Note: the PDK is modified. The flow below ran on ASAP7 with modified .lib files, in which the cells' delays, pin capacitances and power were randomly rescaled. The results are therefore not those of the original ASAP7. The other PDK files (.lef, .gds, wire RC) are unchanged.

File: src/rtl/snake_pkg.sv
// Shared state, direction and sound codes for the snake game sequencer.
package snake_pkg;

   typedef enum logic [1:0] {
      ST_IDLE  = 2'd0,
      ST_RUN   = 2'd1,
      ST_PAUSE = 2'd2,
      ST_OVER  = 2'd3
   } state_t;

   localparam logic [1:0] DIR_UP    = 2'd0;
   localparam logic [1:0] DIR_RIGHT = 2'd1;
   localparam logic [1:0] DIR_DOWN  = 2'd2;
   localparam logic [1:0] DIR_LEFT  = 2'd3;

   localparam logic [1:0] SND_START = 2'd0;
   localparam logic [1:0] SND_EAT   = 2'd1;
   localparam logic [1:0] SND_LEVEL = 2'd2;
   localparam logic [1:0] SND_OVER  = 2'd3;

   function automatic logic [1:0] dir_rev(input logic [1:0] d);
      return d ^ 2'b10;
   endfunction

endpackage

File: src/rtl/snake_game_sequencer_if.sv
// Command, data-manager and status bundle of the snake game sequencer.
interface snake_game_sequencer_if #(
   parameter int N  = 16,
   parameter int M  = 2,
   parameter int LW = 3
);
   logic [1:0]    dir_in;
   logic          dir_vld_in;
   logic          sp_evt_in;
   logic          rst_evt_in;
   logic          mode_in;
   logic          food_in;
   logic          col_in;
   logic [1:0]    state_out;
   logic [1:0]    dir_out;
   logic          mv_out;
   logic          grow_out;
   logic          genf_out;
   logic          rst_dm_out;
   logic [N-1:0]  sc_out;
   logic [N-1:0]  hi_out;
   logic [LW-1:0] lvl_out;
   logic [M-1:0]  snd_evt_out;
   logic          snd_trig_out;

   modport master (
      output dir_in, dir_vld_in, sp_evt_in,
      output rst_evt_in, mode_in, food_in, col_in,
      input  state_out, dir_out, mv_out, grow_out,
      input  genf_out, rst_dm_out, sc_out, hi_out,
      input  lvl_out, snd_evt_out, snd_trig_out
   );

   modport slave (
      input  dir_in, dir_vld_in, sp_evt_in,
      input  rst_evt_in, mode_in, food_in, col_in,
      output state_out, dir_out, mv_out, grow_out,
      output genf_out, rst_dm_out, sc_out, hi_out,
      output lvl_out, snd_evt_out, snd_trig_out
   );
endinterface

File: src/rtl/snake_dir_queue.sv
// Small direction FIFO; drops duplicates and reversals of the last entry.
module snake_dir_queue
   import snake_pkg::*;
#(
   parameter int DQ = 2
) (
   input  logic       clk,
   input  logic       rst,
   input  logic       flush,
   input  logic       push,
   input  logic [1:0] push_dir,
   input  logic [1:0] cur_dir,
   input  logic       pop,
   output logic       empty,
   output logic [1:0] head
);
   localparam int CW = $clog2(DQ + 1);

   logic [1:0]    q [DQ];
   logic [CW-1:0] cnt;
   logic [1:0]    last;
   logic          acc;
   logic          deq;

   // Filter against the newest queued heading, else the live one.
   always_comb begin
      last = cur_dir;
      for (int i = 0; i < DQ; i++)
         if (cnt == CW'(i + 1)) last = q[i];
   end

   assign empty = (cnt == '0);
   assign head  = q[0];
   assign deq   = pop && !empty;
   assign acc   = push && (cnt != CW'(DQ)) &&
                  (push_dir != last) &&
                  (push_dir != dir_rev(last));

   always_ff @(posedge clk or posedge rst) begin
      if (rst) begin
         cnt <= '0;
         for (int i = 0; i < DQ; i++) q[i] <= DIR_UP;
      end else if (flush) begin
         cnt <= '0;
      end else begin
         if (deq)
            for (int i = 0; i < DQ - 1; i++) q[i] <= q[i+1];
         if (acc)
            for (int i = 0; i < DQ; i++)
               if (CW'(i) == cnt - CW'(deq)) q[i] <= push_dir;
         cnt <= cnt + CW'(acc) - CW'(deq);
      end
   end

endmodule

File: src/rtl/snake_game_sequencer.sv
// Snake game controller: state machine, move tick, scoring, levels
// and sound events.
module snake_game_sequencer
   import snake_pkg::*;
#(
   parameter int N           = 16,
   parameter int M           = 2,
   parameter int DQ          = 2,
   parameter int LW          = 3,
   parameter int TICK_BASE   = 10_000_000,
   parameter int TICK_STEP   = 1_000_000,
   parameter int TICK_MIN    = 2_000_000,
   parameter int PTS_PER_LVL = 5
) (
   input  logic                  clk,
   input  logic                  rst,
   snake_game_sequencer_if.slave bus
);
   localparam int CW = $clog2(TICK_BASE);
   localparam int FW = $clog2(PTS_PER_LVL + 1);

   function automatic logic [CW-1:0] reload(
      input logic [LW-1:0] l,
      input logic          m
   );
      longint dec;
      dec = longint'(l) * longint'(TICK_STEP);
      if (!m) return CW'(TICK_BASE - 1);
      if (dec >= longint'(TICK_BASE - TICK_MIN))
         return CW'(TICK_MIN - 1);
      return CW'(longint'(TICK_BASE) - dec - 1);
   endfunction

   state_t        state;
   logic [1:0]    dir;
   logic [N-1:0]  sc, hi;
   logic [LW-1:0] lvl;
   logic [FW-1:0] fcnt;
   logic [CW-1:0] cnt;
   logic          mv, win, grow, genf, gen_pend;
   logic          rst_dm, snd_trig;
   logic [M-1:0]  snd_evt;
   logic          start, flush, tick, live;
   logic          q_empty;
   logic [1:0]    q_head;

   assign live  = (state == ST_RUN) || (state == ST_PAUSE);
   assign start = bus.sp_evt_in && !bus.rst_evt_in &&
                  ((state == ST_IDLE) || (state == ST_OVER));
   assign flush = bus.rst_evt_in || start;
   // A start/pause strobe on the zero count defers the move.
   assign tick  = (state == ST_RUN) && (cnt == '0) &&
                  !bus.sp_evt_in && !bus.rst_evt_in;

   snake_dir_queue #(.DQ(DQ)) u_q (
      .clk      (clk),
      .rst      (rst),
      .flush    (flush),
      .push     (bus.dir_vld_in && live),
      .push_dir (bus.dir_in),
      .cur_dir  (dir),
      .pop      (tick),
      .empty    (q_empty),
      .head     (q_head)
   );

   always_ff @(posedge clk or posedge rst) begin
      if (rst) begin
         state    <= ST_IDLE;
         dir      <= DIR_RIGHT;
         sc       <= '0;
         hi       <= '0;
         lvl      <= '0;
         fcnt     <= '0;
         cnt      <= CW'(TICK_BASE - 1);
         mv       <= 1'b0;
         win      <= 1'b0;
         grow     <= 1'b0;
         genf     <= 1'b0;
         gen_pend <= 1'b0;
         rst_dm   <= 1'b0;
         snd_evt  <= '0;
         snd_trig <= 1'b0;
      end else begin
         mv       <= 1'b0;
         win      <= mv;
         grow     <= 1'b0;
         genf     <= gen_pend;
         gen_pend <= 1'b0;
         rst_dm   <= 1'b0;
         snd_trig <= 1'b0;
         if (bus.rst_evt_in) begin
            state  <= ST_IDLE;
            rst_dm <= 1'b1;
            sc     <= '0;
            lvl    <= '0;
            fcnt   <= '0;
            cnt    <= CW'(TICK_BASE - 1);
            win    <= 1'b0;
            genf   <= 1'b0;
         end else begin
            unique case (state)
               ST_IDLE, ST_OVER: if (start) begin
                  state    <= ST_RUN;
                  rst_dm   <= 1'b1;
                  gen_pend <= 1'b1;
                  sc       <= '0;
                  lvl      <= '0;
                  fcnt     <= '0;
                  dir      <= DIR_RIGHT;
                  cnt      <= reload('0, bus.mode_in);
                  win      <= 1'b0;
                  snd_evt  <= M'(SND_START);
                  snd_trig <= 1'b1;
               end
               ST_RUN: begin
                  if (bus.sp_evt_in) begin
                     state <= ST_PAUSE;
                  end else if (cnt == '0) begin
                     mv  <= 1'b1;
                     cnt <= reload(lvl, bus.mode_in);
                     if (!q_empty) dir <= q_head;
                  end else begin
                     cnt <= cnt - CW'(1);
                  end
               end
               ST_PAUSE: if (bus.sp_evt_in) state <= ST_RUN;
            endcase
            // Window response last so collision beats a pause.
            if (win) begin
               if (bus.col_in) begin
                  state    <= ST_OVER;
                  if (sc > hi) hi <= sc;
                  snd_evt  <= M'(SND_OVER);
                  snd_trig <= 1'b1;
               end else if (bus.food_in) begin
                  if (sc != '1) sc <= sc + N'(1);
                  grow     <= 1'b1;
                  genf     <= 1'b1;
                  snd_trig <= 1'b1;
                  if (fcnt == FW'(PTS_PER_LVL - 1)) begin
                     fcnt    <= '0;
                     if (lvl != '1) lvl <= lvl + LW'(1);
                     snd_evt <= M'(SND_LEVEL);
                  end else begin
                     fcnt    <= fcnt + FW'(1);
                     snd_evt <= M'(SND_EAT);
                  end
               end
            end
         end
      end
   end

   assign bus.state_out    = state;
   assign bus.dir_out      = dir;
   assign bus.mv_out       = mv;
   assign bus.grow_out     = grow;
   assign bus.genf_out     = genf;
   assign bus.rst_dm_out   = rst_dm;
   assign bus.sc_out       = sc;
   assign bus.hi_out       = hi;
   assign bus.lvl_out      = lvl;
   assign bus.snd_evt_out  = snd_evt;
   assign bus.snd_trig_out = snd_trig;

endmodule

File: src/flat_wrapper.sv
// flat-port wrapper written by rule: the top's interface ports become plain ports
module snake_game_sequencer_flat import snake_pkg::*;
#(
   parameter int N           = 16,
   parameter int M           = 2,
   parameter int DQ          = 2,
   parameter int LW          = 3,
   parameter int TICK_BASE   = 10_000_000,
   parameter int TICK_STEP   = 1_000_000,
   parameter int TICK_MIN    = 2_000_000,
   parameter int PTS_PER_LVL = 5
)
  (clk, rst, bus_dir_in, bus_dir_vld_in, bus_sp_evt_in, bus_rst_evt_in, bus_mode_in, bus_food_in, bus_col_in, bus_state_out, bus_dir_out, bus_mv_out, bus_grow_out, bus_genf_out, bus_rst_dm_out, bus_sc_out, bus_hi_out, bus_lvl_out, bus_snd_evt_out, bus_snd_trig_out);
  snake_game_sequencer_if #(.N(N), .M(M), .LW(LW)) bus_i ();
  input  logic clk;
  input  logic rst;
  input wire logic [$bits(bus_i.dir_in)-1:0] bus_dir_in;
  input wire logic [$bits(bus_i.dir_vld_in)-1:0] bus_dir_vld_in;
  input wire logic [$bits(bus_i.sp_evt_in)-1:0] bus_sp_evt_in;
  input wire logic [$bits(bus_i.rst_evt_in)-1:0] bus_rst_evt_in;
  input wire logic [$bits(bus_i.mode_in)-1:0] bus_mode_in;
  input wire logic [$bits(bus_i.food_in)-1:0] bus_food_in;
  input wire logic [$bits(bus_i.col_in)-1:0] bus_col_in;
  output wire logic [$bits(bus_i.state_out)-1:0] bus_state_out;
  output wire logic [$bits(bus_i.dir_out)-1:0] bus_dir_out;
  output wire logic [$bits(bus_i.mv_out)-1:0] bus_mv_out;
  output wire logic [$bits(bus_i.grow_out)-1:0] bus_grow_out;
  output wire logic [$bits(bus_i.genf_out)-1:0] bus_genf_out;
  output wire logic [$bits(bus_i.rst_dm_out)-1:0] bus_rst_dm_out;
  output wire logic [$bits(bus_i.sc_out)-1:0] bus_sc_out;
  output wire logic [$bits(bus_i.hi_out)-1:0] bus_hi_out;
  output wire logic [$bits(bus_i.lvl_out)-1:0] bus_lvl_out;
  output wire logic [$bits(bus_i.snd_evt_out)-1:0] bus_snd_evt_out;
  output wire logic [$bits(bus_i.snd_trig_out)-1:0] bus_snd_trig_out;
  assign bus_i.dir_in = bus_dir_in;
  assign bus_i.dir_vld_in = bus_dir_vld_in;
  assign bus_i.sp_evt_in = bus_sp_evt_in;
  assign bus_i.rst_evt_in = bus_rst_evt_in;
  assign bus_i.mode_in = bus_mode_in;
  assign bus_i.food_in = bus_food_in;
  assign bus_i.col_in = bus_col_in;
  assign bus_state_out = bus_i.state_out;
  assign bus_dir_out = bus_i.dir_out;
  assign bus_mv_out = bus_i.mv_out;
  assign bus_grow_out = bus_i.grow_out;
  assign bus_genf_out = bus_i.genf_out;
  assign bus_rst_dm_out = bus_i.rst_dm_out;
  assign bus_sc_out = bus_i.sc_out;
  assign bus_hi_out = bus_i.hi_out;
  assign bus_lvl_out = bus_i.lvl_out;
  assign bus_snd_evt_out = bus_i.snd_evt_out;
  assign bus_snd_trig_out = bus_i.snd_trig_out;
  snake_game_sequencer #(.N(N), .M(M), .DQ(DQ), .LW(LW), .TICK_BASE(TICK_BASE), .TICK_STEP(TICK_STEP), .TICK_MIN(TICK_MIN), .PTS_PER_LVL(PTS_PER_LVL)) u_core (.clk(clk), .rst(rst), .bus(bus_i));
endmodule
File: config.mk
export PLATFORM = asap7
export DESIGN_NAME = snake_game_sequencer_flat
export DESIGN_NICKNAME = d
export VERILOG_FILES = /design/src/rtl/snake_pkg.sv /design/src/rtl/snake_game_sequencer_if.sv /design/src/rtl/snake_dir_queue.sv /design/src/rtl/snake_game_sequencer.sv /design/src/flat_wrapper.sv
export SDC_FILE = /design/constraint.sdc
export NUM_CORES = 1
export LEC_CHECK = 0
export BUFFER_PORTS_ARGS = -buffer_cell BUFx3_ASAP7_75t_R
export CAP_MARGIN = 0
export CELL_PAD_IN_SITES_DETAIL_PLACEMENT = 1
export CELL_PAD_IN_SITES_GLOBAL_PLACEMENT = 2
export CORE_MARGIN = 1.2
export CORE_UTILIZATION = 41
export CORNER = WC
export DETAILED_ROUTE_END_ITERATION = 6
export GPL_ROUTABILITY_DRIVEN = 0
export PLACE_DENSITY = 0.81
export REMOVE_ABC_BUFFERS = 1
export SLEW_MARGIN = 20
export SYNTH_ARGS = -nofsm -noshare
export SYNTH_HDL_FRONTEND = slang
export SYNTH_SLANG_ARGS = --single-unit
export WC_NLDM_LIB_FILES = /design/modified/asap7sc7p5t_AO_RVT_SS_nldm_211120.lib /design/modified/asap7sc7p5t_INVBUF_RVT_SS_nldm_220122.lib /design/modified/asap7sc7p5t_OA_RVT_SS_nldm_211120.lib /design/modified/asap7sc7p5t_SIMPLE_RVT_SS_nldm_211120.lib /design/modified/asap7sc7p5t_SEQ_RVT_SS_nldm_220123.lib
File: constraint.sdc
# times in ps, capacitances in fF
create_clock -name clk -period 3240 [get_ports clk]
set_input_delay 648 -clock clk [delete_from_list [all_inputs] [get_ports clk]]
set_output_delay 648 -clock clk [all_outputs]
set_load 10 [all_outputs]
File: asap7_excerpts/config.mk
# Some lines of asap7/config.mk
# A value set with ?= is a default, which the design's own settings replace.
export DONT_USE_CELLS          = *x1p*_ASAP7* *xp*_ASAP7*
export DONT_USE_CELLS          += SDF* ICG*
export PLACE_DENSITY ?= 0.60
export MIN_ROUTING_LAYER       ?= M2
export MIN_CLK_ROUTING_LAYER   ?= M4
export MAX_ROUTING_LAYER       ?= M7
File: asap7_excerpts/tech.lef
# Some lines of asap7/lef/asap7_tech_1x_201209.lef
LAYER M2
  TYPE ROUTING ;
  DIRECTION HORIZONTAL ;
  WIDTH 0.018 ;
  PITCH 0.045 0.036 ;
END M2
LAYER M3
  TYPE ROUTING ;
  DIRECTION VERTICAL ;
  PITCH 0.036 ;
  WIDTH 0.018 ;
END M3
LAYER M4
  TYPE ROUTING ;
  DIRECTION HORIZONTAL ;
  PITCH 0.048 ;
  WIDTH 0.024 ;
END M4
LAYER M5
  TYPE ROUTING ;
  DIRECTION VERTICAL ;
  PITCH 0.048 ;
  WIDTH 0.024 ;
END M5
LAYER M6
  TYPE ROUTING ;
  DIRECTION HORIZONTAL ;
  PITCH 0.064 ;
  WIDTH 0.032 ;
END M6
LAYER M7
  TYPE ROUTING ;
  DIRECTION VERTICAL ;
  PITCH 0.064 ;
  WIDTH 0.032 ;
  TYPE ROUTING ;
  DIRECTION VERTICAL ;
END M7
# Some lines of asap7/lef/asap7sc7p5t_28_R_1x_220121a.lef
SITE asap7sc7p5t
  CLASS CORE ;
  SIZE 0.054 BY 0.270 ;
END asap7sc7p5t
File: asap7_excerpts/setRC.tcl
# Some lines of asap7/setRC.tcl
# Resistance in kohm and capacitance in fF, per um of wire. Final timing uses extracted values instead.
set_layer_rc -layer M2 -resistance 4.62311E-02 -capacitance 1.84542E-01
set_layer_rc -layer M3 -resistance 3.63251E-02 -capacitance 1.53955E-01
set_layer_rc -layer M4 -resistance 2.03083E-02 -capacitance 1.89434E-01
set_layer_rc -layer M5 -resistance 1.93005E-02 -capacitance 1.71593E-01
set_layer_rc -layer M6 -resistance 1.18619E-02 -capacitance 1.76146E-01
set_layer_rc -layer M7 -resistance 1.25311E-02 -capacitance 1.47030E-01
set_wire_rc -signal -resistance 3.23151E-02 -capacitance 1.73323E-01
set_wire_rc -clock -resistance 5.13971E-02 -capacitance 1.44549E-01
File: asap7_excerpts/modified/cells.lib
/* Modified .lib (not the original ASAP7 values) */
/* Excerpt of the modified library that the flow read. It holds, for a selection of cell families,
   the type with the most instances after synthesis of the first run. Some cells of the worst setup
   path after synthesis of the first run are included. Delay tables are given for some arcs of that
   path, cut to the rows and columns near its slews and loads. Where several tables fit an arc's
   edges, the slowest sets its delay; tables that set no delay on this path are left out. Further
   tables are examples, with their first few index points only. Units and nominal conditions, the
   same in each file, are given once. Everything else is left out. */
/* /design/modified/asap7sc7p5t_AO_RVT_SS_nldm_211120.lib (modified) */
library (asap7sc7p5t_AO_RVT_SS_nldm_211120) {
  delay_model : table_lookup;
  capacitive_load_unit (1,ff);
  leakage_power_unit : "1pW";
  time_unit : "1ps";
  voltage_unit : "1V";
  nom_voltage : 0.63;
  lu_table_template (delay_template_7x7_x1) {
    variable_1 : input_net_transition;
    variable_2 : total_output_net_capacitance;
  }
  cell (AO21x1_ASAP7_75t_R) {
    area : 0.08748;
    leakage_power () {
      value : 590.361;
    }
    pin (Y) {
      direction : output;
      function : "(A1 * A2) + (B)";
      timing () {
        related_pin : "B";
        timing_sense : positive_unate;
        timing_type : combinational;
        when : "(!A1 * A2)";
        cell_fall (delay_template_7x7_x1) {
          index_1 ("40, 80, 160");
          index_2 ("0.72, 1.44");
          values ( \
            "58.619, 65.4795", \
            "68.6723, 76.0301", \
            "83.1332, 90.8758" \
          );
        }
      }
    }
    pin (A1) {
      direction : input;
      capacitance : 0.601972;
    }
    pin (A2) {
      direction : input;
      capacitance : 0.618055;
    }
    pin (B) {
      direction : input;
      capacitance : 0.619095;
    }
  }
}
/* /design/modified/asap7sc7p5t_INVBUF_RVT_SS_nldm_220122.lib (modified) */
library (asap7sc7p5t_INVBUF_RVT_SS_nldm_211120) {
  lu_table_template (delay_template_7x7_x1) {
    variable_1 : input_net_transition;
    variable_2 : total_output_net_capacitance;
  }
  cell (BUFx2_ASAP7_75t_R) {
    area : 0.0729;
    pin (Y) {
      direction : output;
      function : "A";
      timing () {
        related_pin : "A";
        timing_sense : positive_unate;
        timing_type : combinational;
        cell_rise (delay_template_7x7_x1) {
          index_1 ("20, 40");
          index_2 ("1.44, 2.88");
          values ( \
            "40.9589, 48.1834", \
            "50.2817, 57.5344" \
          );
        }
      }
    }
    pin (A) {
      direction : input;
      capacitance : 0.55715;
    }
  }
  cell (BUFx3_ASAP7_75t_R) {
    area : 0.08748;
    leakage_power () {
      value : 1131.54;
    }
    pin (Y) {
      direction : output;
      function : "A";
    }
    pin (A) {
      direction : input;
      capacitance : 0.646478;
    }
  }
  cell (INVx1_ASAP7_75t_R) {
    area : 0.04374;
    leakage_power () {
      value : 480.867;
    }
    pin (Y) {
      direction : output;
      function : "!A";
      timing () {
        related_pin : "A";
        timing_sense : negative_unate;
        timing_type : combinational;
        cell_fall (delay_template_7x7_x1) {
          index_1 ("5, 10, 20");
          index_2 ("0.72, 1.44, 2.88");
          values ( \
            "10.369, 14.8988, 23.8208", \
            "12.8493, 17.248, 26.2546", \
            "17.0513, 22.0969, 31.0511" \
          );
        }
      }
    }
    pin (A) {
      direction : input;
      capacitance : 0.677156;
    }
  }
}
/* /design/modified/asap7sc7p5t_OA_RVT_SS_nldm_211120.lib (modified) */
library (asap7sc7p5t_OA_RVT_SS_nldm_211120) {
  lu_table_template (delay_template_7x7_x1) {
    variable_1 : input_net_transition;
    variable_2 : total_output_net_capacitance;
  }
  power_lut_template (power_template_7x7_x1) {
    variable_1 : input_transition_time;
    variable_2 : total_output_net_capacitance;
  }
  cell (OA211x2_ASAP7_75t_R) {
    area : 0.11664;
    pin (Y) {
      direction : output;
      function : "(A1 * B * C) + (A2 * B * C)";
      timing () {
        related_pin : "B";
        timing_sense : positive_unate;
        timing_type : combinational;
        when : "(A1 * !A2 * C)";
        cell_rise (delay_template_7x7_x1) {
          index_1 ("10, 20, 40");
          index_2 ("1.44, 2.88");
          values ( \
            "54.7522, 63.6227", \
            "58.346, 67.2075", \
            "65.3955, 74.2296" \
          );
        }
      }
    }
    pin (A1) {
      direction : input;
      capacitance : 0.393691;
    }
    pin (A2) {
      direction : input;
      capacitance : 0.418821;
    }
    pin (B) {
      direction : input;
      capacitance : 0.3175;
    }
    pin (C) {
      direction : input;
      capacitance : 0.326386;
    }
  }
  cell (OA21x2_ASAP7_75t_R) {
    area : 0.10206;
    leakage_power () {
      value : 1397.58;
    }
    pin (Y) {
      direction : output;
      function : "(A1 * B) + (A2 * B)";
      internal_power () {
        related_pin : "B";
        when : "(!A1 * A2)";
        rise_power (power_template_7x7_x1) {
          index_1 ("5, 10, 20");
          index_2 ("1.44, 2.88");
          values ( \
            "0.0784628, 0.0819096", \
            "0.077365, 0.0806903", \
            "0.0755108, 0.0785221" \
          );
        }
      }
    }
    pin (A1) {
      direction : input;
      capacitance : 0.446314;
    }
    pin (A2) {
      direction : input;
      capacitance : 0.472344;
    }
    pin (B) {
      direction : input;
      capacitance : 0.462499;
    }
  }
}
/* /design/modified/asap7sc7p5t_SIMPLE_RVT_SS_nldm_211120.lib (modified) */
library (asap7sc7p5t_SIMPLE_RVT_SS_nldm_211120) {
  lu_table_template (delay_template_7x7_x1) {
    variable_1 : input_net_transition;
    variable_2 : total_output_net_capacitance;
  }
  power_lut_template (power_template_7x7_x1) {
    variable_1 : input_transition_time;
    variable_2 : total_output_net_capacitance;
  }
  cell (AND3x1_ASAP7_75t_R) {
    area : 0.08748;
    leakage_power () {
      value : 753.9;
    }
    pin (Y) {
      direction : output;
      function : "(A * B * C)";
      timing () {
        related_pin : "A";
        timing_sense : positive_unate;
        timing_type : combinational;
        cell_rise (delay_template_7x7_x1) {
          index_1 ("5, 10, 20");
          index_2 ("0.72, 1.44, 2.88");
          values ( \
            "46.2791, 54.6979, 69.3034", \
            "48.026, 56.3952, 71.0424", \
            "52.0303, 60.4241, 75.061" \
          );
        }
      }
    }
    pin (A) {
      direction : input;
      capacitance : 0.652915;
    }
    pin (B) {
      direction : input;
      capacitance : 0.608248;
    }
    pin (C) {
      direction : input;
      capacitance : 0.607308;
    }
  }
  cell (MAJx2_ASAP7_75t_R) {
    area : 0.13122;
    leakage_power () {
      value : 1506.76;
    }
    pin (Y) {
      direction : output;
      function : "(A * B) + (A * C) + (B * C)";
      timing () {
        related_pin : "A";
        timing_sense : positive_unate;
        timing_type : combinational;
        cell_rise (delay_template_7x7_x1) {
          index_1 ("5, 10, 20");
          index_2 ("1.44, 2.88, 5.76");
          values ( \
            "28.8561, 34.2155, 43.4965", \
            "30.2442, 35.5887, 44.881", \
            "33.1536, 38.4864, 47.761" \
          );
        }
      }
    }
    pin (A) {
      direction : input;
      capacitance : 0.494733;
    }
    pin (B) {
      direction : input;
      capacitance : 0.931145;
    }
    pin (C) {
      direction : input;
      capacitance : 0.785533;
    }
  }
  cell (NAND2x1_ASAP7_75t_R) {
    area : 0.08748;
    leakage_power () {
      value : 795.522;
    }
    pin (Y) {
      direction : output;
      function : "(!A) + (!B)";
      timing () {
        related_pin : "B";
        timing_sense : negative_unate;
        timing_type : combinational;
        cell_rise (delay_template_7x7_x1) {
          index_1 ("20, 40, 80");
          index_2 ("0.72, 1.44");
          values ( \
            "18.9518, 24.1053", \
            "24.9539, 31.7387", \
            "33.2349, 42.4572" \
          );
        }
      }
    }
    pin (A) {
      direction : input;
      capacitance : 1.19312;
    }
    pin (B) {
      direction : input;
      capacitance : 1.19253;
    }
  }
  cell (NOR2x1_ASAP7_75t_R) {
    area : 0.08748;
    leakage_power () {
      value : 635.689;
    }
    pin (Y) {
      direction : output;
      function : "(!A * !B)";
      timing () {
        related_pin : "A";
        timing_sense : negative_unate;
        timing_type : combinational;
        cell_rise (delay_template_7x7_x1) {
          index_1 ("5, 10, 20");
          index_2 ("0.72, 1.44");
          values ( \
            "22.0326, 29.3798", \
            "24.6113, 32.013", \
            "29.0755, 36.5324" \
          );
        }
      }
    }
    pin (A) {
      direction : input;
      capacitance : 1.08124;
    }
    pin (B) {
      direction : input;
      capacitance : 1.099;
    }
  }
  cell (OR2x2_ASAP7_75t_R) {
    area : 0.08748;
    pin (Y) {
      direction : output;
      function : "(A) + (B)";
      timing () {
        related_pin : "B";
        timing_sense : positive_unate;
        timing_type : combinational;
        cell_fall (delay_template_7x7_x1) {
          index_1 ("40, 80");
          index_2 ("1.44, 2.88, 5.76");
          values ( \
            "63.0507, 70.3207, 82.3129", \
            "76.904, 84.4994, 96.8848" \
          );
        }
      }
    }
    pin (A) {
      direction : input;
      capacitance : 0.525068;
    }
    pin (B) {
      direction : input;
      capacitance : 0.540371;
    }
  }
  cell (OR3x1_ASAP7_75t_R) {
    area : 0.08748;
    leakage_power () {
      value : 600.87;
    }
    pin (Y) {
      direction : output;
      function : "(A) + (B) + (C)";
      internal_power () {
        related_pin : "C";
        rise_power (power_template_7x7_x1) {
          index_1 ("5, 10, 20");
          index_2 ("0.72, 1.44, 2.88");
          values ( \
            "0.0503987, 0.0522064, 0.0536323", \
            "0.0493914, 0.0511996, 0.0527214", \
            "0.0469209, 0.0484429, 0.0500474" \
          );
        }
      }
    }
    pin (A) {
      direction : input;
      capacitance : 0.609589;
    }
    pin (B) {
      direction : input;
      capacitance : 0.567102;
    }
    pin (C) {
      direction : input;
      capacitance : 0.567681;
    }
  }
  cell (TIEHIx1_ASAP7_75t_R) {
    area : 0.04374;
    leakage_power () {
      value : 0.654542;
    }
    pin (H) {
      direction : output;
      function : "1";
    }
  }
  cell (XNOR2x2_ASAP7_75t_R) {
    area : 0.16038;
    leakage_power () {
      value : 2558.37;
    }
    pin (Y) {
      direction : output;
      function : "(A * B) + (!A * !B)";
      timing () {
        related_pin : "A";
        timing_sense : positive_unate;
        timing_type : combinational;
        when : "B";
        cell_rise (delay_template_7x7_x1) {
          index_1 ("5, 10, 20");
          index_2 ("1.44, 2.88, 5.76");
          values ( \
            "45.4385, 53.8242, 68.3132", \
            "47.3243, 55.7129, 70.2033", \
            "51.0409, 59.4142, 73.9091" \
          );
        }
      }
    }
    pin (A) {
      direction : input;
      capacitance : 1.14578;
    }
    pin (B) {
      direction : input;
      capacitance : 1.09066;
    }
  }
}
/* /design/modified/asap7sc7p5t_SEQ_RVT_SS_nldm_220123.lib (modified) */
library (asap7sc7p5t_SEQ_RVT_SS_nldm_220123) {
  lu_table_template (delay_template_7x7) {
    variable_1 : input_net_transition;
    variable_2 : total_output_net_capacitance;
  }
  power_lut_template (passive_power_template_7x1) {
    variable_1 : input_transition_time;
  }
  cell (DFFASRHQNx1_ASAP7_75t_R) {
    area : 0.37908;
    leakage_power () {
      value : 2122.33;
    }
    pin (QN) {
      direction : output;
      function : "IQN";
      timing () {
        related_pin : "CLK";
        timing_sense : non_unate;
        timing_type : rising_edge;
        cell_rise (delay_template_7x7) {
          index_1 ("5, 10");
          index_2 ("0.72, 1.44");
          values ( \
            "120.658, 133.667", \
            "123.605, 136.638" \
          );
        }
      }
    }
    pin (CLK) {
      direction : input;
      capacitance : 0.525118;
      internal_power () {
        when : "(!D * !RESETN * !SETN * !QN)";
        rise_power (passive_power_template_7x1) {
          index_1 ("5, 10, 20");
          values ( \
            "0.14222, 0.141166, 0.139498" \
          );
        }
      }
    }
    pin (D) {
      direction : input;
      capacitance : 0.638651;
    }
    pin (RESETN) {
      direction : input;
      capacitance : 0.85187;
    }
    pin (SETN) {
      direction : input;
      capacitance : 1.24196;
    }
    ff (IQN,IQNN) {
      clear : "!SETN";
      clocked_on : "CLK";
      next_state : "!D";
      preset : "!RESETN";
    }
  }
}
The following results are with the modified .lib, not the original.
Word-level counts from Yosys, hierarchy flattened
Index checks and enable logic that the tools add are counted.
{ "word_totals": {"memories": 0, "elab_cells": 172, "input_bits": 10, "ramBits": 0, "register_bits": 81, "mem_bits_ro": 0, "latchBits": 0, "output_inout_bits": 46} }
{ "op_classes": {"n_eq_ne": 18, "div_mod_pow": 0, "multipliers": 1, "reduce_logical": 27, "mux": 94, "add_sub_neg": 9, "order_cmp": 2, "bitwise_logic": 3, "n_shift": 0} }
{ "op_table": {"columns": ["operator", "count"], "rows": [
  ["$mux W24", 9],
  ["$mux W16", 7],
  ["$ge A64 B24 Y1 const B", 1],
  ["$pmux W24 S2", 1],
  ["$mux W3", 15],
  ["$mux W2", 22],
  ["$mux W1", 37],
  ["$logic_not A24 Y1", 1],
  ["$sub A24 B1 Y24 const B", 1],
  ["$sub A24 B2 Y24 const B", 1],
  ["$sub A24 B24 Y24 const A", 1],
  ["$mul A3 B14 Y17 const B", 1],
  ["$add A16 B1 Y16 const B", 1],
  ["$gt A16 B16 Y1", 1],
  ["$ne A16 B16 Y1 const B", 1],
  ["$logic_and A1 B1 Y1", 10],
  ["$ne A2 B2 Y1 const B", 4],
  ["$add A3 B1 Y3 const B", 2],
  ["$eq A2 B2 Y1 const B", 3],
  ["$logic_not A2 Y1", 3],
  ["$ne A3 B3 Y1 const B", 2],
  ["$pmux W2 S3", 1],
  ["$reduce_and A3 Y1", 2],
  ["$reduce_and A6 Y1", 1],
  ["17 further kinds", 26]
]} }

Depth between registers and ports, before layout
Gate-level depths: netlist of the first run.
{ "logic_depth": {"depth_word": 16, "mapped_depth": 10} }

By module
From an unflattened synthesis of the first run, not the netlist that was laid out.
{ "unflattened": {"cells_unflattened": 579, "area_unflattened_um2": 78.149} }
{ "modules_own_cells": {"columns": ["mod", "cells_per_inst", "instances", "seq_area_each_um2", "area_per_inst_um2"], "rows": [
  ["snake_game_sequencer", 517, 1, 28.431, 70.115],
  ["snake_dir_queue", 62, 1, 2.274, 8.034]
]} }

Worst setup path after synthesis of the first run
OpenSTA, ideal clock, no wires.
{ "synth_timing": {"path_kind": "input port to flip-flop", "startpoint": "input port bus_food_in", "endpoint": "register u_core.sc[4] (netlist: u_core.bus.sc_out[4])", "t_arrival_ps": 1160.8, "t_required_ps": 3184.3, "path_slack_ps": 2023.5, "setup_ps": 55.7, "stages": 9, "n_path_buf": 2, "cell_sequence": "INVx1 -> OR3x1 -> AO21x1 -> BUFx3 -> OR4x1 -> OR2x2 -> NAND2x1 -> OA211x2 -> BUFx2"} }
{ "synth_via": {"elab_chain_cells": 4} }
{ "synth_rtl": {"columns": ["element", "line_no", "source"], "rows": [
  ["start: declaration", "flat_wrapper.sv:22", "input wire logic [$bits(bus_i.food_in)-1:0] bus_food_in;"],
  ["$mux W16", "snake_game_sequencer.sv:136", "end else if (bus.food_in) begin"],
  ["$mux W16", "snake_game_sequencer.sv:131", "if (bus.col_in) begin"],
  ["$mux W16", "snake_game_sequencer.sv:130", "if (win) begin"],
  ["$mux W16", "snake_game_sequencer.sv:92", "if (bus.rst_evt_in) begin"],
  ["end signal: assignment", "snake_game_sequencer.sv:137", "if (sc != '1) sc <= sc + N'(1);"],
  ["end: declaration", "snake_game_sequencer.sv:36", "logic [N-1:0] sc, hi;"]
]} }
Every way passes these cells.
A chain may end at the register's enable or synchronous reset.

Final worst setup path of the first run
{ "layout_timing": {"startpoint": "input port bus_rst_evt_in", "endpoint": "register u_core.cnt[13]"} }
{ "layout_via": {"elab_chain_cells": 5, "elab_cells_between_ends": 8, "cone_classes": "eq/ne: 2; mux: 1; reduce/logical: 5"} }
{ "layout_rtl": {"columns": ["element", "line_no", "source"], "rows": [
  ["start: declaration", "flat_wrapper.sv:20", "input wire logic [$bits(bus_i.rst_evt_in)-1:0] bus_rst_evt_in;"],
  ["$logic_not A1 Y1", "snake_game_sequencer.sv:48", "assign start = bus.sp_evt_in && !bus.rst_evt_in &&"],
  ["$logic_and A1 B1 Y1 (2 in series)", "snake_game_sequencer.sv:48", null],
  ["$ne A3 B2 Y1 (no source line)", null, null],
  ["$reduce_and A3 Y1 (no source line)", null, null],
  ["end signal: assignment", "snake_game_sequencer.sv:75", "cnt <= CW'(TICK_BASE - 1);"],
  ["end signal: assignment", "snake_game_sequencer.sv:98", "cnt <= CW'(TICK_BASE - 1);"],
  ["end signal: assignment", "snake_game_sequencer.sv:111", "cnt <= reload('0, bus.mode_in);"],
  ["end: declaration", "snake_game_sequencer.sv:39", "logic [CW-1:0] cnt;"]
]} }
Parallel ways exist; a longest one is shown, timed or not.

The excerpt's cells in the synthesized netlist of the first run
{ "synth_cell_usage": {"columns": ["cell_type", "count", "total_area_um2"], "rows": [
  ["DFFASRHQNx1", 81, 30.705],
  ["INVx1", 78, 3.412],
  ["OR3x1", 46, 4.024],
  ["OA21x2", 42, 4.287],
  ["AND3x1", 33, 2.887],
  ["AO21x1", 33, 2.887],
  ["NAND2x1", 27, 2.362],
  ["XNOR2x2", 22, 3.528],
  ["NOR2x1", 17, 1.487],
  ["BUFx3", 13, 1.137],
  ["BUFx2", 13, 0.948],
  ["OA211x2", 11, 1.283],
  ["OR2x2", 8, 0.700],
  ["MAJx2", 1, 0.131],
  ["TIEHIx1", 1, 0.044],
  ["other types (26)", 134, 16.971],
  ["total", 560, 76.793]
]} }

Worst setup path after synthesis of the first run, arc by arc
OpenSTA, ideal clock, no wires.
{ "synth_path_start": {"path_kind": "input port to flip-flop", "input_arrival_ps": 648.0} }
{ "synth_arcs": {"columns": ["cell_type", "arc", "edges", "input_slew_ps", "load_cap_fF", "cell_delay_ps", "t_out_ps"], "rows": [
  ["INVx1", "A->Y", "rise->fall", 0.0, 1.13, 10.6, 658.6],
  ["OR3x1", "B->Y", "fall->fall", 17.1, 4.34, 94.4, 753.0],
  ["AO21x1", "B->Y", "fall->fall", 76.8, 0.65, 67.1, 820.1],
  ["BUFx3", "A->Y", "fall->fall", 24.3, 5.89, 56.0, 876.1],
  ["OR4x1", "D->Y", "fall->fall", 36.9, 1.73, 99.1, 975.1],
  ["OR2x2", "B->Y", "fall->fall", 49.1, 1.79, 68.0, 1043.1],
  ["NAND2x1", "B->Y", "fall->rise", 31.1, 0.32, 18.9, 1062.0],
  ["OA211x2", "B->Y", "rise->rise", 39.9, 0.56, 59.9, 1121.9],
  ["BUFx2", "A->Y", "rise->rise", 24.0, 0.64, 38.8, 1160.8]
]} }
{ "synth_path_end": {"t_arrival_ps": 1160.8, "t_required_ps": 3184.3, "path_slack_ps": 2023.5} }

The following results are with the modified .lib, not the original.
==> run_results.csv, run 1 <==
group,metric,value,unit
synthesis,synth.distinct_cells,41,
synthesis,yosys.area_share.simple,0.2290,
timing,rsz0062_at_grt,"false",
route,finalWirelength,1740,um
timing,period_needed,1297,ps
route,drtIter0Drc,138,
worst_hold_path,min_path_type,"reg2reg",
timing,finalSetupViolations,0,
timing,slew_headroom,0.2671,
clocking,clk_pin_slew,55,ps
clocking,cts_buffers,9,
synthesis,synth.cell_area,76.79,um2
die,dieHeight,16.09,um
route,wl_m2,677,um
synthesis,synth_comb_area_leader,"simple AND/OR/NAND/NOR gates",
timing,fmax,771.1,MHz
die,start_util,0.4180,
clocking,clockBufferDepth,2,
clocking,ctsHoldBuffers,0,
synthesis,syn_inst,560,
die,io_pins,56,
critical_path,cp_slowest_stage_delay,143,ps
pwr,p_leak,559.8,nW
synthesis,yosysWarnings,1,
global_routing,grt_overflow,0,
timing,slew_viol_final,0,
pwr,powerDensity,319.7,nW/um2
timing,setup_tns,0,ps
die,dieWidth,16.09,um
clocking,clock-root-buffer,"BUFx4",
outcome,status,"completed",
critical_path,cp_num_buf_inv,2,
die,num_rows,50,
critical_path,worstPathArrival,1390,ps
synthesis,ys_seq_area_frac,0.3998,
synthesis,synthAdderAreaFrac,0.001709,
timing,hold_viol,0,
clocking,cts_tree,"built",
timing,fin_crit_sh,0.4003,
critical_path,cp_slowest_cell,"INVx1",
final_layout,final_cell_mix,"DFFASRHQNx1 (81), TIEHIx1 (81), INVx1 (77)",
global_routing,track_usage,0.08143,
global_routing,first_global_vias,5394,
final_layout,n_antenna_cell,0,
clocking,cts_sinks,81,
pwr,ir_drop,0.0001265,V
final_layout,nNetsFinal,694,
route,drtAntennaViolNets,0,
critical_path,critPathMaxFanout,15,
critical_path,crit_type,"in2reg",
synthesis,synthXorXnorAreaFrac,0.06265,
die,die-area,258.7,um2
global_routing,grt_max_degree,32,
critical_path,required,3333,ps
global_routing,grt_pass1_wl,2744,um
synthesis,ys_ff_latch,81,
job,cap_violations,0,
route,drcViolationCount,0,
clocking,cts_setup_buffers,0,
critical_path,worstSetupStartpointType,"input port",
synthesis,avgSynthCellArea,0.1371,um2
route,wl_per_cell,2.211,um
critical_path,crit_chain,"BUFx3 -> INVx1 -> AND3x1 -> AND2x2 -> NAND2x1 -> AO21x1 -> AOI21x1 -> AO21x1",
clocking,post_cts_resized,0,
critical_path,critPathTopFamily,"simple AND/OR/NAND/NOR gates",
route,routed-wl-m3,934,um
synthesis,synth_compound_gate_area_share,0.2233,
placed_design,io_buffers,55,
placed_design,dpl.hpwl,1298,um
clocking,htreeDepth,3,
final_layout,layout-drive-gt1-share,0.3028,
route,dr.pass1.iters,3,
critical_path,crit_path_end_kind,"flip-flop",
die,core_area,183.7,um2
route,via_per_inst,7.243,
timing,skew,10.02,ps
route,vias,5700,
clocking,clkLatencyLatePin,140,ps
route,wl_m4,95,um
final_layout,area_growth_syn_to_layout,14.13,%
timing,tightest_slew,234.5,ps
critical_path,cp_common_cell,"AO21x1",
timing,fin_hold_ws,139.8,ps
==> final timing paths <==
check / from / endpoint / slack (ps) / cells past startpoint
setup / recovery: bus_rst_evt_in / u_core.cnt[13]$_DFFE_PP0P_ / 1943 / 8
hold / removal: u_core.u_q.head[1]$_DFFE_PP0N_ / u_core.u_q.head[1]$_DFFE_PP0N_ / 140 / 1
setup reg to reg: u_core.bus.sc_out[7]$_DFF_PP0_ / u_core.bus.hi_out[3]$_DFFE_PP0P_ / 2308 / 7
hold reg to reg: u_core.u_q.head[1]$_DFFE_PP0N_ / u_core.u_q.head[1]$_DFFE_PP0N_ / 140 / 1
max in group asynchronous: rst / u_core.bus.state_out[1]$_DFF_PP0_ / 2365 / 6
min in group asynchronous: rst / u_core.cnt[17]$_DFFE_PP0P_ / 488 / 2
==> stage by stage <==
| step | std cells | worst slack, ps | total power [W] | area [um2] | util |
|---|---|---|---|---|---|
| finish | 787 | 1943 | 0.00002801 | 87.64 | 0.4771 |
| global route | 787 | 1920 | 0.00002941 | 87.64 | 0.4771 |
| CTS | 783 | 1944 | 0.00002818 | 86.91 | 0.4731 |
| detailed placement | 769 | 1782 | 0.00001644 | 85.56 | 0.4657 |
| global placement | 769 | 1796 | 0.00001635 | 85.56 | 0.4657 |
| floorplan | 608 | 1641 | 0.00001522 | 77.33 | - |
==> cells in the mapped netlist, drive strengths merged <==
master	count	area, um2
DFFASRHQN	81	30.71
INV	78	3.412
OR3	46	4.024
OA21	42	4.287
AND3	35	3.295
AO21	33	2.887
BUF	32	2.960
NAND2	27	2.362
XNOR2	22	3.528
AND2	21	1.837
AOI21	21	2.449
NOR2	19	1.779
AND4	13	1.341
OA211	11	1.283
OAI21	10	1.166
AOI22	8	1.166
OR2	8	0.6998
XOR2	8	1.283
AND5	7	1.166
AO32	7	0.8165
AO22	6	0.7873
OR4	5	0.5103
AO33	3	0.4374
OAI22	3	0.4374
AO221	2	0.2916
NAND3	2	0.3208
OA22	2	0.2916
OR5	2	0.2479
AO211	1	0.2333
AO31	1	0.2333
AOI211	1	0.1750
AOI221	1	0.2041
MAJ	1	0.1312
TIEHI	1	0.04374
==> metal layers <==
layer,vias to the layer above,track usage,share of wire
M7,-,0,0
M6,0,0,0
M5,0,0.01686,0.018
M4,42,0.01936,0.055
M3,229,0.1824,0.54
M2,3331,0.1733,0.39
M1,2098,-,-
==> worst register-to-register path, stage by stage, from the launching register on <==
cell,delay (ps)
DFFASRHQNx1,231
XNOR2x2,94
AND4x1,80
AND5x1,105
NAND2x1,25
OA211x2,141
NOR2x2,127
OA21x2,87
==> sequential cells by signal, summed over array words and instances (netlist names), 2 cells and up <==
name                    cells
u_core.u_q.cnt              2
u_core.fcnt                 3
u_core.u_q.head             2
u_core.u_q.q                2
u_core.bus.lvl_out          3
u_core.bus.hi_out          16
u_core.bus.state_out        2
u_core.bus.sc_out          16
u_core.bus.snd_evt_out      2
u_core.cnt                 24
u_core.bus.dir_out          2
==> cell families after synthesis <==
logic type,count (synthesis)
AO/OA/AOI/OAI,152
XOR/XNOR,30
adder cells (fa/ha/maj),1
buffers and inverters,110
flip-flops,81
other,1
AND/OR/NAND/NOR,185
==> where the power goes <==
part / total, W / switching (W) / internal [W]
Sequential: 0.0000108 / 0.000000596 / 0.0000101
Combinational: 0.00000545 / 0.00000381 / 0.00000118
Clock: 0.0000118 / 0.00000905 / 0.00000274
Total: 0.0000280 / 0.0000135 / 0.0000140
==> area by class of cell <==
class	count	area, um2
tie cells	81	3.543
flip-flops and latches	81	30.71
multi-input cells	368	39.67
clock buffers	11	1.152
inverters	78	3.441
repair buffers	65	6.007
well taps	100	2.916
clock inverters	3	0.2041
fillers	1230	96.07
Power figures use the tool's default switching activity.
==> run 2, diff against run 1 <==
- CORE_UTILIZATION: 41 -> 37
- PLACE_DENSITY: 0.81 -> 0.77
- clock period: 3240 -> 1180 ps (I/O delays scaled with it)
The following results are with the modified .lib, not the original.
==> run 2 against run 1 <==
Total power increased to 2.7 times the previous value; clock-buffer cell count increased by 3; clock power increased to 2.8 times the previous value; non-clock buffer count decreased by 1; clock skew increased by 0.68 ps; first-iteration DRC count decreased by 5.1%; routed wire length unchanged; global-route usage decreased by 0.58 points; flip-flop and latch count unchanged; critical path type is now reg2reg; critical endpoint is now u_core.bus.hi_out[6]$_DFFE_PP0P_; largest power group unchanged.
==> run_results.csv, run 2 (synthesis gave the netlist of run 1 again) <==
group,metric,value,unit
clocking,clockBufferDepth,2,
global_routing,track_usage,0.07566,
timing,finalSetupViolations,0,
route,drtAntennaViolNets,0,
timing,fin_hold_ws,109.1,ps
route,drcViolationCount,0,
timing,skew,10.70,ps
critical_path,r2r_setup_slack,261,ps
clocking,cts_tree,"built",
worst_hold_path,min_path_type,"in2async",
clocking,post_cts_resized,0,
job,cap_violations,0,
die,io_pins,56,
die,num_rows,52,
timing,period_needed,918.8,ps
final_layout,largest_reg_flops,24,
timing,slew_headroom,0.2682,
critical_path,crit_path_end_kind,"flip-flop",
route,finalWirelength,1740,um
critical_path,cp_slowest_cell,"DFFASRHQNx1",
placed_design,dpl_cell_area,85.99,um2
final_layout,fillers,1297,
route,wl_m2,701,um
timing,hold_viol,0,
critical_path,r2r_start,"u_core.bus.sc_out[7]$_DFF_PP0_",
clocking,cts_setup_buffers,0,
outcome,status,"completed",
clocking,clock-root-buffer,"BUFx4",
die,dieHeight,16.81,um
timing,fmax,1088,MHz
clocking,ctsHoldBuffers,0,
critical_path,required,1277,ps
timing,tightest_slew,234.2,ps
placed_design,dpl.hpwl,1309,um
global_routing,first_global_vias,5316,
clocking,htreeDepth,3,
pwr,powerDensity,877.4,nW/um2
final_layout,multi_input_area,39.67,um2
placed_design,io_buffers,55,
pwr,ir_drop,0.0003197,V
critical_path,cp_num_buf_inv,0,
clocking,cts_buffers,9,
critical_path,worstSetupStartpointType,"flip-flop",
die,die-area,282.4,um2
final_layout,final_cell_mix,"DFFASRHQNx1 (81), TIEHIx1 (81), INVx1 (77)",
critical_path,rr_worst_depth,7,
route,wl_m4,103,um
critical_path,worstPathArrival,1016,ps
final_layout,stdcell_area,87.54,um2
die,start_util,0.3808,
route,vias,5617,
final_layout,max_flop_register,"u_core.cnt",
route,via_per_inst,7.092,
final_layout,area_growth_syn_to_layout,13.99,%
route,routed-wl-m3,890,um
route,wl_per_cell,2.197,um
die,core_area,201.7,um2
route,drtIter0Drc,131,
final_layout,seq_area,30.71,um2
critical_path,crit_type,"reg2reg",
route,dr.pass1.iters,4,
critical_path,critPathMaxFanout,17,
global_routing,grt_overflow,0,
global_routing,grt_pass1_wl,2751,um
critical_path,cp_slowest_stage_delay,230,ps
critical_path,crit_chain,"XNOR2x2 -> AND4x1 -> AND5x1 -> NAND2x1 -> OA211x2 -> NOR2x2 -> OA21x2",
timing,rsz0062_at_grt,"false",
critical_path,critPathTopFamily,"simple AND/OR/NAND/NOR gates",
critical_path,r2r_end,"u_core.bus.hi_out[6]$_DFFE_PP0P_",
clocking,clk_pin_slew,58,ps
clocking,cts_sinks,81,
pwr,p_leak,557.0,nW
final_layout,layout-drive-gt1-share,0.3038,
die,dieWidth,16.81,um
global_routing,grt_max_degree,52,
final_layout,n_antenna_cell,0,
timing,slew_viol_final,0,
timing,fin_crit_sh,0.7787,
clocking,clkLatencyLatePin,141,ps
final_layout,nNetsFinal,693,
==> run 2: changes by cell type in the layout (fill, tap and decap cells not counted) <==
| cell | change |
|---|---|
| BUFx12 | -1 |
| INVx3 | -1 |
| BUFx10 | -1 |
| BUFx3 | -1 |
| BUFx6f | -1 |
| BUFx4f | +2 |
| BUFx2 | +4 |
==> run 2: layout make-up <==
| type | instances | area share |
|---|---|---|
| Sequential cell | 81 | 0.3508 |
| Clock buffer | 14 | 0.01616 |
| Inverter | 78 | 0.03931 |
| Clock inverter | 2 | 0.001499 |
| Tap cell | 104 | 0.03464 |
| Tie cell | 81 | 0.04047 |
| Multi-Input combinational cell | 368 | 0.4532 |
| Timing Repair Buffer | 64 | 0.06396 |
==> run 2: worst max-delay path by stage <==
stage / start / endpoint / slack [ps] / depth (start not counted)
after CTS: u_core.bus.sc_out[7]$_DFF_PP0_ / u_core.bus.hi_out[6]$_DFFE_PP0P_ / 261 / 7
after global routing: u_core.bus.sc_out[7]$_DFF_PP0_ / u_core.bus.hi_out[6]$_DFFE_PP0P_ / 237 / 7
after detailed placement: bus_rst_evt_in / u_core.cnt[22]$_DFFE_PP0P_ / 204 / 7
final: u_core.bus.sc_out[7]$_DFF_PP0_ / u_core.bus.hi_out[6]$_DFFE_PP0P_ / 261 / 7
after global placement: bus_rst_evt_in / u_core.cnt[22]$_DFFE_PP0P_ / 213 / 7
after floorplan: rst / u_core.bus.dir_out[0]$_DFFE_PP1P_ / -7 / 1
==> run 2: metrics by stage <==
step / total power (W) / setup TNS [ps] / util / instances / setup WS [ps]
after floorplan: 0.00004097 / -108.7 / - / 608 / -7.248
after global placement: 0.00004407 / 0 / 0.4254 / 774 / 213.4
after detailed placement: 0.00004432 / 0 / 0.4264 / 776 / 203.5
after CTS: 0.00007757 / 0 / 0.4341 / 792 / 260.8
after global routing: 0.00008054 / 0 / 0.4341 / 792 / 236.8
final: 0.00007681 / 0 / 0.4341 / 792 / 261.2
==> run 2: where the power goes <==
group	internal (W)	switching, W
Sequential	0.0000277	0.00000143
Combinational	0.00000306	0.0000106
Clock	0.00000868	0.0000248
==> run 2: layer usage <==
layer,vias up,track usage,part of all wire
M6,0,0,0
M1,2098,-,-
M5,2,0.02228,0.025
M2,3229,0.1719,0.40
M3,248,0.1578,0.51
M4,40,0.01538,0.059
M7,-,0,0
